## src/rtl/fsgnj_pkg.sv

```systemverilog
// fsgnj_pkg -- shared definitions for the FP sign-injection unit.
//   Mode and format encodings, canonical NaN constants, and the
//   combinational sign-inject / NaN-box function used by fsgnj_unit.
//   The function always works on a 64-bit container; FLEN=32 callers
//   take the low half.
package fsgnj_pkg;

    typedef enum logic [1:0] {
        MODE_J   = 2'b00,
        MODE_JN  = 2'b01,
        MODE_JX  = 2'b10,
        MODE_ILL = 2'b11
    } fsgnj_mode_e;

    typedef enum logic {
        FMT_S = 1'b0,
        FMT_D = 1'b1
    } fsgnj_fmt_e;

    localparam logic [31:0] CNAN_S   = 32'h7FC0_0000;
    localparam logic [63:0] CNAN_D   = 64'h7FF8_0000_0000_0000;
    localparam logic [31:0] BOX_ONES = 32'hFFFF_FFFF;

    // Sign selection shared by both formats.
    function automatic logic inj_sign(input logic [1:0] mode,
                                      input logic       s1,
                                      input logic       s2);
        logic s;
        case (mode)
            MODE_J:  s = s2;
            MODE_JN: s = ~s2;
            default: s = s1 ^ s2;
        endcase
        return s;
    endfunction

    // is64: the unit is built with FLEN=64 (enables fmt and NaN boxing).
    function automatic logic [63:0] fsgnj_calc(input logic        is64,
                                               input logic [1:0]  mode,
                                               input logic        fmt,
                                               input logic [63:0] rs1,
                                               input logic [63:0] rs2);
        logic [63:0] res;
        logic [31:0] a;
        logic [31:0] b;
        res = '0;
        a   = rs1[31:0];
        b   = rs2[31:0];
        if (mode == MODE_ILL) begin
            res = '0;
        end else if (is64 && (fmt == FMT_D)) begin
            res = {inj_sign(mode, rs1[63], rs2[63]), rs1[62:0]};
        end else begin
            // Singles held in a 64-bit register must be NaN-boxed; anything
            // else is treated as the canonical NaN before the sign is applied.
            if (is64 && (rs1[63:32] != BOX_ONES)) a = CNAN_S;
            if (is64 && (rs2[63:32] != BOX_ONES)) b = CNAN_S;
            res = {(is64 ? BOX_ONES : 32'h0), inj_sign(mode, a[31], b[31]), a[30:0]};
        end
        return res;
    endfunction

endpackage

```

## src/rtl/fsgnj_unit_skid.sv

```systemverilog
// fp_skid_buffer -- two-entry valid/ready stage: output register plus one
// skid entry.
//   clk, rst_n          : clock, async active-low reset
//   in_valid/in_ready   : upstream handshake; in_ready is a flop (= skid empty)
//   in_data [W]         : upstream payload
//   out_valid/out_ready : downstream handshake
//   out_data [W]        : downstream payload, held while stalled
module fp_skid_buffer #(
    parameter int W = 38
) (
    input  logic         clk,
    input  logic         rst_n,
    input  logic         in_valid,
    output logic         in_ready,
    input  logic [W-1:0] in_data,
    output logic         out_valid,
    input  logic         out_ready,
    output logic [W-1:0] out_data
);

    logic         out_vld_q, out_vld_d;
    logic         skid_vld_q, skid_vld_d;
    logic         rdy_q;
    logic [W-1:0] out_q, out_d;
    logic [W-1:0] skid_q, skid_d;
    logic         acc;
    logic         load_out;

    // rdy_q tracks ~skid_vld_q out of reset, so an accept never coincides
    // with a full skid entry and the skid->out move below cannot drop data.
    assign acc      = in_valid & rdy_q;
    assign load_out = ~out_vld_q | out_ready;

    always_comb begin
        out_vld_d  = out_vld_q;
        out_d      = out_q;
        skid_vld_d = skid_vld_q;
        skid_d     = skid_q;
        if (load_out) begin
            if (skid_vld_q) begin
                out_d      = skid_q;
                out_vld_d  = 1'b1;
                skid_vld_d = 1'b0;
            end else if (acc) begin
                out_d     = in_data;
                out_vld_d = 1'b1;
            end else begin
                out_vld_d = 1'b0;
            end
        end else if (acc) begin
            skid_d     = in_data;
            skid_vld_d = 1'b1;
        end
    end

    always_ff @(posedge clk or negedge rst_n) begin
        if (!rst_n) begin
            out_vld_q  <= 1'b0;
            skid_vld_q <= 1'b0;
            rdy_q      <= 1'b0;
            out_q      <= '0;
            skid_q     <= '0;
        end else begin
            out_vld_q  <= out_vld_d;
            skid_vld_q <= skid_vld_d;
            rdy_q      <= ~skid_vld_d;
            out_q      <= out_d;
            skid_q     <= skid_d;
        end
    end

    assign in_ready  = rdy_q;
    assign out_valid = out_vld_q;
    assign out_data  = out_q;

endmodule

```

## src/rtl/fsgnj_unit.sv

```systemverilog
// fsgnj_unit -- RISC-V FSGNJ/FSGNJN/FSGNJX with a 1-cycle registered result.
//   clk, rst_n          : clock, async active-low reset
//   in_valid/in_ready   : request handshake
//   in_mode [2]         : 00 J, 01 JN, 10 JX, 11 illegal
//   in_fmt              : 0 single, 1 double (ignored when FLEN=32)
//   in_rs1/in_rs2 [FLEN]: magnitude source / sign source
//   in_tag [TAG_W]      : destination tag, passed through
//   out_valid/out_ready : result handshake
//   out_rd, out_tag, out_illegal : result, tag, illegal-mode flag
module fsgnj_unit
    import fsgnj_pkg::*;
#(
    parameter int FLEN  = 32,
    parameter int TAG_W = 5
) (
    input  logic             clk,
    input  logic             rst_n,
    input  logic             in_valid,
    output logic             in_ready,
    input  logic [1:0]       in_mode,
    input  logic             in_fmt,
    input  logic [FLEN-1:0]  in_rs1,
    input  logic [FLEN-1:0]  in_rs2,
    input  logic [TAG_W-1:0] in_tag,
    output logic             out_valid,
    input  logic             out_ready,
    output logic [FLEN-1:0]  out_rd,
    output logic [TAG_W-1:0] out_tag,
    output logic             out_illegal
);

    localparam int PW = FLEN + TAG_W + 1;

    logic [63:0]     res64;
    logic [FLEN-1:0] rd;
    logic            ill;
    logic [PW-1:0]   pkt_in;
    logic [PW-1:0]   pkt_out;

    assign res64 = fsgnj_calc(FLEN == 64, in_mode, in_fmt, 64'(in_rs1), 64'(in_rs2));
    assign ill   = (in_mode == MODE_ILL);

    generate
        if (FLEN == 64) begin : g_d
            assign rd = res64;
        end else begin : g_s
            logic unused_hi;
            assign rd        = res64[31:0];
            assign unused_hi = ^res64[63:32];
        end
    endgenerate

    assign pkt_in = {ill, in_tag, rd};

    fp_skid_buffer #(.W(PW)) u_skid (
        .clk       (clk),
        .rst_n     (rst_n),
        .in_valid  (in_valid),
        .in_ready  (in_ready),
        .in_data   (pkt_in),
        .out_valid (out_valid),
        .out_ready (out_ready),
        .out_data  (pkt_out)
    );

    assign {out_illegal, out_tag, out_rd} = pkt_out;

endmodule

```

## config.mk

```make
export PLATFORM = asap7
export DESIGN_NAME = fsgnj_unit
export DESIGN_NICKNAME = d
export VERILOG_FILES = /design/src/rtl/fsgnj_pkg.sv /design/src/rtl/fsgnj_unit_skid.sv /design/src/rtl/fsgnj_unit.sv
export SDC_FILE = /design/constraint.sdc
export NUM_CORES = 1
export LEC_CHECK = 0
export BUFFER_PORTS_ARGS = -buffer_cell BUFx2_ASAP7_75t_R
export CORE_ASPECT_RATIO = 0.75
export CORE_MARGIN = 1
export CORE_UTILIZATION = 57
export CORNER = WC
export CTS_CLUSTER_DIAMETER = 10
export CTS_CLUSTER_SIZE = 25
export DETAILED_ROUTE_END_ITERATION = 16
export PLACE_DENSITY = 0.87
export SYNTH_ARGS = -nofsm -noshare
export SYNTH_HDL_FRONTEND = slang
export SYNTH_SLANG_ARGS = --single-unit
```

## constraint.sdc

```tcl
# times in ps, capacitances in fF
create_clock -name clk -period 735 [get_ports clk]
set_input_delay 0 -clock clk [delete_from_list [all_inputs] [get_ports clk]]
set_output_delay 0 -clock clk [all_outputs]
set_load 2 [all_outputs]
```

# Word-level counts from Yosys, hierarchy flattened
# Index checks and enable logic that the tools add are counted.
# word_totals
inputBits	76
word_cells	26
n_memories	0
latchBits	0
ram_bits	0
output_inout_bits	40
reg_bits	79
mem_bits_ro	0
# op_classes
n_mux	8
n_div	0
n_addsub	0
n_reduce_logical	4
bitwise	7
n_shift	0
multipliers	0
magnitude_cmp	0
n_eq_ne	2
# op_table
operator	count
38-bit 2-to-1 mux	2
32-bit 2-to-1 mux	1
1-bit 2-to-1 mux	4
1-bit inverter	4
2-bit AND reduction	2
2-bit by 1-bit equality test with 1-bit output (second input constant)	1
2-bit equality test (second input constant)	1
2-bit zero test	1
1-bit one-hot mux with 2 select lines	1
2-bit nonzero test	1
1-bit bitwise AND	1
1-bit OR	1
1-bit bitwise XOR	1

# Longest topological paths before layout
# Gate-level depths: netlist of run 1.
# logic_depth
word_depth	5
mapped_depth	6
depth_no_buf	4

# Hierarchy
# From an unflattened synthesis of run 1, not the netlist that was laid out.
# hier_totals
cells_unflattened	429
hier_area_um2	61.673
# by_module_without_submodules
module	area_per_inst_um2	cells_per_inst	seq_area_each_um2	instances
fp_skid_buffer	57.664	386	29.947	1
fsgnj_unit	4.010	43	0.000	1

# Worst setup path after synthesis of run 1
# OpenSTA, ideal clock, no wires.
# synth_path
path_kind	reg2reg
from	reg u_skid.skid_vld_q
to	reg u_skid.out_q[10] (netlist: u_skid.out_data[10])
synth_period_minus_slack_ps	322.3
path_slack_ps	412.7
t_required_ps	701.0
path_stages_with_launch	7
setup_time_ps	34.0
arrival_time_ps	288.4
path_buffers	2
cell_sequence	DFFASRHQNx1 > INVx1 > AO21x2 > NAND2x2 > BUFx4f > BUFx6f > OA21x2
# synth_via
elab_chain_len	2
elab_cells_between_ends	3
classes_between	mux (1); reduce/logical (2)
# synth_lines
element	line_no	text
from (decl)	fsgnj_unit_skid.sv:22	logic skid_vld_q, skid_vld_d;
from (signal assigned)	fsgnj_unit_skid.sv:65	skid_vld_q <= skid_vld_d;
2-bit nonzero test (no line)	-	
2-bit AND reduction (no line)	-	
to (signal assigned)	fsgnj_unit_skid.sv:67	out_q <= out_d;
to (decl)	fsgnj_unit_skid.sv:24	logic [W-1:0] out_q, out_d;
# Parallel ways exist; a longest one is shown, timed or not.
# A chain may end at the register's enable or synchronous reset.

# Final worst setup path of run 1
# layout_path
from	reg u_skid.out_vld_q (netlist: u_skid.out_valid)
to	reg u_skid.out_q[18] (netlist: u_skid.out_data[18])
# layout_via
elab_chain_len	3
# layout_lines
element	line_no	text
from (decl)	fsgnj_unit_skid.sv:21	logic out_vld_q, out_vld_d;
from (signal assigned)	fsgnj_unit_skid.sv:64	out_vld_q <= out_vld_d;
1-bit inverter	fsgnj_unit_skid.sv:32	assign load_out = ~out_vld_q | out_ready;
1-bit OR	fsgnj_unit_skid.sv:32	
2-bit AND reduction (no line)	-	
# No other way between the ends.

==> impl_metrics.json, run 1 <==
{
  "first_iter_violations": 148,
  "yosysWarningCount": 1,
  "layout.cells.most_common": "BUFx2",
  "clkSinkCount": 79,
  "cp_top_family": "simple AND/OR/NAND/NOR gates",
  "slowest_stage": "NAND2x2",
  "dr_total_vias": 4622,
  "hold_viol_final": 0,
  "route.m4.wl_um": 150,
  "hp-start": "in_mode[1]",
  "nFillCells": 510,
  "tightestPinTransition_ps": 260,
  "crit_fanout": 40,
  "layout_common_cells": "BUFx2, AO21x1, DFFASRHQNx1, TIEHIx1, NOR2x1",
  "design.die.area_um2": 151,
  "ant_nets": 0,
  "slew_viol_final": 0,
  "drc": 0,
  "place_inst": 628,
  "antenna_cells": 0,
  "crit_start": "u_skid.out_valid$_DFFE_PN0P_",
  "cts_tree": "done",
  "std_cell_rows": 32,
  "dr.pass1.iters": 3,
  "drt-vias-per-instance": 6.30,
  "fp.coreArea_um2": 102,
  "cp_data_required_time_ps": 799,
  "wl_per_cell_um": 1.68,
  "grt_pass1_wl_um": 2050,
  "slowest_delay_ps": 166,
  "clockBufferDepth": 2,
  "max_cap_violations": 0,
  "syn_area_per_cell_um2": 0.140,
  "hold_path.class": "in -> reg",
  "period_needed_ps": 514,
  "finalSetupViolCount": 0,
  "grt_max_degree": 76,
  "cts_buffers": 9,
  "crit_type": "reg -> reg",
  "fin_cells": 734,
  "wl_m3_um": 622,
  "rsz0062_at_grt": "no",
  "cp_num_buf_inv": 0,
  "clock_latency_ps": 93,
  "power_density_nw_per_um2": 4350,
  "htree_num_levels": 3,
  "netlist-cell-type-count": 26,
  "die_h_um": 10.9,
  "syn-instance-count": 429,
  "port_buffers": 83,
  "cp-start-kind": "flop",
  "place_hpwl_um": 764,
  "leakage_nw": 702,
  "nNetsFinal": 741,
  "yosysSeqAreaShare_pct": 50.0,
  "postLayoutCellArea_um2": 77.1,
  "synth_area_um2": 59.9,
  "layout-drive-gt1-share_pct": 40.9,
  "timing.final.crit_share_pct": 69.9,
  "cts-root-buf": "BUFx4",
  "track_usage_pct": 10.3,
  "grt_overflow_total": 0,
  "ir_drop_v": 0.00118,
  "rr_startpoint": "u_skid.out_valid$_DFFE_PN0P_",
  "max_slew_margin_pct": 18.6,
  "arrival_ps": 578,
  "postLayoutCoreUtil_pct": 75.8,
  "place_area_um2": 68.7,
  "wl_m2_um": 407,
  "wirelength_um": 1230,
  "ys_ff_latch": 79,
  "die_x_um": 13.8,
  "path_clk_slew_ps": 38,
  "fin_skew_ps": 6.20,
  "whs_ps": 6.87,
  "ios": 116,
  "worstPathCellList": "OR2x2, NAND2x2, OA21x2",
  "crit_path_end_kind": "flop",
  "max_freq_mhz": 1950,
  "tns_ps": 0,
  "start_util_pct": 58.9,
  "gp_congestion": 0.530,
  "outcome": "completed",
  "area_growth_pct": 28.6,
  "grt_pass1_vias": 4505
}
cell usage after synthesis (all sizes together):
| library cell | instances | area, um2 |
|---|---|---|
| AO22 | 1 | 0.146 |
| OR2 | 2 | 0.175 |
| AND4 | 1 | 0.102 |
| OA21 | 38 | 3.88 |
| DFFASRHQN | 79 | 29.9 |
| TIEHI | 1 | 0.0437 |
| BUF | 31 | 3.09 |
| XNOR2 | 1 | 0.160 |
| AND3 | 7 | 0.627 |
| NOR2 | 71 | 6.21 |
| AOI21 | 5 | 0.583 |
| OR5 | 1 | 0.117 |
| NAND2 | 8 | 0.758 |
| AND2 | 33 | 2.89 |
| OR4 | 1 | 0.102 |
| OA211 | 1 | 0.117 |
| INV | 46 | 2.04 |
| AO21 | 102 | 8.94 |
final timing paths:
kind | endpoint | slack, ps | cells past startpoint
min reg2reg | u_skid.out_data[32]$_DFFE_PN0P_ | 86 | 1
min in group asynchronous | u_skid.out_data[22]$_DFFE_PN0P_ | 21 | 6
max reg2reg | u_skid.out_data[18]$_DFFE_PN0P_ | 221 | 3
max | u_skid.out_data[18]$_DFFE_PN0P_ | 221 | 3
max in group asynchronous | u_skid.out_data[3]$_DFFE_PN0P_ | 623 | 5
min | u_skid.out_data[37]$_DFFE_PN0P_ | 7 | 4
per-layer routing:
layer | part of all wire [%] | track usage [%] | vias up
M2 | 33 | 22.8 | 2458
M5 | 4.1 | 3.43 | 0
M4 | 12 | 3.38 | 55
M1 | - | - | 1768
M3 | 50 | 21.1 | 341
M6 | 0 | 0 | 0
M7 | 0 | 0 | -
worst register-to-register path, stage by stage, from the launching register on:
cell	delay, ps
DFFASRHQNx1	111
OR2x2	115
NAND2x2	179
OA21x2	79
sequential cells by signal (all words and copies together), names as in the netlist:
| name | count |
|---|---|
| u_skid.skid_q | 38 |
| u_skid.out_data | 38 |
| u_skid.out_valid | 1 |
| u_skid.in_ready | 1 |
| u_skid.skid_vld_q | 1 |
power by group:
group	total, mW	switching [mW]	internal (mW)
sequential	0.143	0.0162	0.127
combinational	0.126	0.0596	0.0660
clock	0.0658	0.0350	0.0308
metrics by stage:
step | setup slack, ps | power [mW]
after floorplan | 413 | 0.236
after global placement | 236 | 0.260
after detailed placement | 235 | 0.263
after CTS | 228 | 0.335
after global routing | 195 | 0.346
final | 221 | 0.335
what timing repair did:
action | in CTS | in global routing
setup buffers | 0 | 0
hold buffers | 90 | 0
endpoints found under the hold margin | 117 | 0
area by class of cell:
type / count / area [um2] / area share, %
flip-flops and latches: 79 / 29.9 / 38.8
multi-input cells: 272 / 24.8 / 32.2
repair buffers: 178 / 13.2 / 17.1
tie cells: 79 / 3.46 / 4.48
inverters: 46 / 2.04 / 2.65
well taps: 64 / 1.87 / 2.42
clock buffers: 12 / 1.47 / 1.91
clock inverters: 4 / 0.321 / 0.416
logic make-up (layout without fill, tap and decap cells):
logic type	after synthesis	after routing	share of synthesized area, %
and+or+nand+nor	124	124	18.3
other	1	79	0.0730
DFF	79	79	50.0
xor gates and xnor gates	1	1	0.268
buffers and inverters	77	240	8.56
AOI/OAI and AO/OA	147	147	22.8
Power figures use the tool's default switching activity.
==> inputs of run 2 (changes only) <==
- ABC_AREA: not set -> 1
- CORE_UTILIZATION: 57 -> 55
- PLACE_DENSITY: 0.87 -> 0.84
- clock period: 735 -> 480 ps (I/O delays scaled with it)
==> run 2 against run 1 <==
Net effect: sequential share of layout area shrank 1.8 points; critical path depth grew 3; clock power grew 28%; worst setup slack lost 160 ps; utilization shrank 1.7 points; hold slack lost 5.0 ps; first-iteration DRC count shrank 42%; power grew 46%; die area grew 6.6%; combinational power grew 56%.
==> impl_metrics.json, run 2 <==
{
  "outcome": "completed",
  "ios": 116,
  "ant_nets": 0,
  "tightestPinTransition_ps": 262,
  "period_needed_ps": 419,
  "cp_top_family": "buffers and inverters",
  "first_iter_violations": 86,
  "fin_skew_ps": 5.76,
  "layout_common_cells": "BUFx2, DFFASRHQNx1, TIEHIx1",
  "yosysMostFrequentCell": "DFFASRHQNx1",
  "synthTopCellsByArea": "DFFASRHQNx1, NOR2x1, OAI21x1",
  "cp-start-kind": "flop",
  "dr.pass1.iters": 3,
  "synthSimpleGateAreaFrac_pct": 24.2,
  "finalSetupViolCount": 0,
  "area_growth_pct": 29.7,
  "clkSinkCount": 79,
  "nNetsFinal": 757,
  "route.m4.wl_um": 112,
  "syn-instance-count": 428,
  "synth_area_um2": 62.4,
  "power_switching_mw": 0.179,
  "crit_fanout": 19,
  "cts-root-buf": "BUFx4",
  "gp_congestion": 0.532,
  "power_frac_comb_pct": 40.3,
  "clockBufferDepth": 2,
  "synth_top_area_share_pct": 48.0,
  "fin_cells": 750,
  "cp_num_buf_inv": 3,
  "synth_compound_area_share_pct": 20.0,
  "die_h_um": 11.2,
  "die_x_um": 14.3,
  "synth_comb_area_leader": "simple AND/OR/NAND/NOR gates",
  "slowest_stage": "DFFASRHQNx1",
  "cts_tree": "done",
  "crit_path_end_kind": "flop",
  "max_cap_violations": 0,
  "internal_power_mw": 0.309,
  "place_hpwl_um": 778,
  "seq_power_share_pct": 42.4,
  "htree_num_levels": 3,
  "tns_ps": 0,
  "yosysSeqAreaShare_pct": 48.0,
  "leakage_nw": 737,
  "wirelength_um": 1160,
  "hold_viol_final": 0,
  "synthTopCellsByCount": "DFFASRHQNx1, NOR2x1, INVx1, AO21x1, OAI21x1",
  "cts_buffers": 9,
  "critPathMostFrequentCell": "NOR2x2",
  "worstPathCellList": "NOR2x2, INVx2, NOR2x2, BUFx3, AO21x1, BUFx2",
  "dr_total_vias": 4543,
  "nFillCells": 537,
  "max_freq_mhz": 2390,
  "port_buffers": 83,
  "timing.final.crit_share_pct": 87.2,
  "arrival_ps": 481,
  "r2r_slack_ps": 61,
  "yosys.area.top_type": "DFFASRHQNx1",
  "wl_per_cell_um": 1.55,
  "slowest_delay_ps": 111,
  "cp_data_required_time_ps": 542,
  "power.clock.fraction_pct": 17.3,
  "synth_ff_type": "DFFASRHQNx1",
  "yosysWarningCount": 1,
  "std_cell_rows": 33,
  "antenna_cells": 0,
  "drc": 0,
  "path_clk_slew_ps": 33,
  "place_inst": 642,
  "hold_path.class": "in -> async",
  "async_reset_ff_share_pct": 100,
  "synth_fa_ha_area_share_pct": 0,
  "wl_m3_um": 595,
  "power_density_nw_per_um2": 6040,
  "slew_viol_final": 0,
  "max_slew_margin_pct": 18.0,
  "grt_overflow_total": 0,
  "syn_area_per_cell_um2": 0.146,
  "drt-vias-per-instance": 6.06,
  "crit_type": "reg -> reg",
  "hold_buffers": 94,
  "rsz0062_at_grt": "no",
  "design.die.area_um2": 160,
  "grt_max_degree": 46,
  "netlist-cell-type-count": 18,
  "track_usage_pct": 9.23,
  "fp.coreArea_um2": 109,
  "layout-drive-gt1-share_pct": 38.7,
  "cts_setup_buffers": 0,
  "clock_latency_ps": 91,
  "switching_share_pct": 36.6,
  "layout.cells.most_common": "BUFx2",
  "start_util_pct": 57.1,
  "synthXorXnorAreaFrac_pct": 0,
  "wl_m2_um": 410,
  "grt_pass1_vias": 4276,
  "ys_ff_latch": 79,
  "ir_drop_v": 0.00191,
  "grt_pass1_wl_um": 1950
}
==> run 2: final timing paths <==
kind                                                     from                             end  depth (start not counted)
worst min register to register  u_skid.skid_q[37]$_DFFE_PN0P_   u_skid.skid_q[37]$_DFFE_PN0P_                          2
worst max-delay path             u_skid.out_valid$_DFFE_PN0P_   u_skid.skid_q[32]$_DFFE_PN0P_                          6
min in group clk                                     in_valid   u_skid.skid_q[31]$_DFFE_PN0P_                          6
worst min-delay path                                    rst_n  u_skid.out_data[8]$_DFFE_PN0P_                          5
worst max register to register   u_skid.out_valid$_DFFE_PN0P_   u_skid.skid_q[32]$_DFFE_PN0P_                          6
max in group asynchronous                               rst_n   u_skid.skid_q[20]$_DFFE_PN0P_                          5
==> run 2: cell families after synthesis <==
family          after synthesis
compound gates              118
buf+inv                      75
other cells                   1
simple gates                155
flops                        79
==> run 2: power by group through the flow <==
| stage | sequential [mW] | clock [mW] | combinational [mW] |
|---|---|---|---|
| finish | 0.207 | 0.0845 | 0.197 |
| global route | 0.209 | 0.0898 | 0.208 |
| CTS | 0.207 | 0.0857 | 0.197 |
| detailed placement | 0.211 | 0 | 0.184 |
| global placement | 0.210 | 0 | 0.181 |
| floorplan | 0.208 | 0 | 0.146 |
==> run 2: worst reg2reg max path, stage by stage, from the launching register on <==
cell and delay [ps]:
DFFASRHQNx1 111, NOR2x2 32, INVx2 31, NOR2x2 72
BUFx3 77, AO21x1 41, BUFx2 26
==> run 2: per-stage QoR <==
step                      total power, mW  utilization, %  cell area [um2]  hold slack, ps  worst slack, ps
final                               0.489            74.1             80.9            1.87             61.3
after global routing                0.507            74.1             80.9            3.16             45.4
after CTS                           0.490            74.1             80.9            2.60             63.4
after detailed placement            0.394            66.5             72.6            41.7             86.2
after global placement              0.391            66.5             72.6            41.9             89.3
after floorplan                     0.354               -             65.8           -28.2              143
==> run 2: area by class of cell <==
class / count / area, um2 / share of cell area [%]
tie cells: 79 / 3.46 / 4.27
flip-flops and latches: 79 / 29.9 / 37.0
inverters: 49 / 2.20 / 2.72
clock buffers: 13 / 1.31 / 1.62
repair buffers: 190 / 14.4 / 17.9
multi-input cells: 273 / 27.6 / 34.1
well taps: 66 / 1.92 / 2.38
clock inverters: 1 / 0.0729 / 0.0901
==> run 2: per-layer routing <==
| metal | global-route usage [%] | vias to the layer above | share of wire (%) |
|---|---|---|---|
| M1 | - | 1755 | - |
| M2 | 20.2 | 2446 | 35 |
| M3 | 19.4 | 284 | 51 |
| M4 | 3.05 | 58 | 9.7 |
| M5 | 2.52 | 0 | 3.5 |
| M6 | 0 | 0 | 0 |
| M7 | 0 | - | 0 |
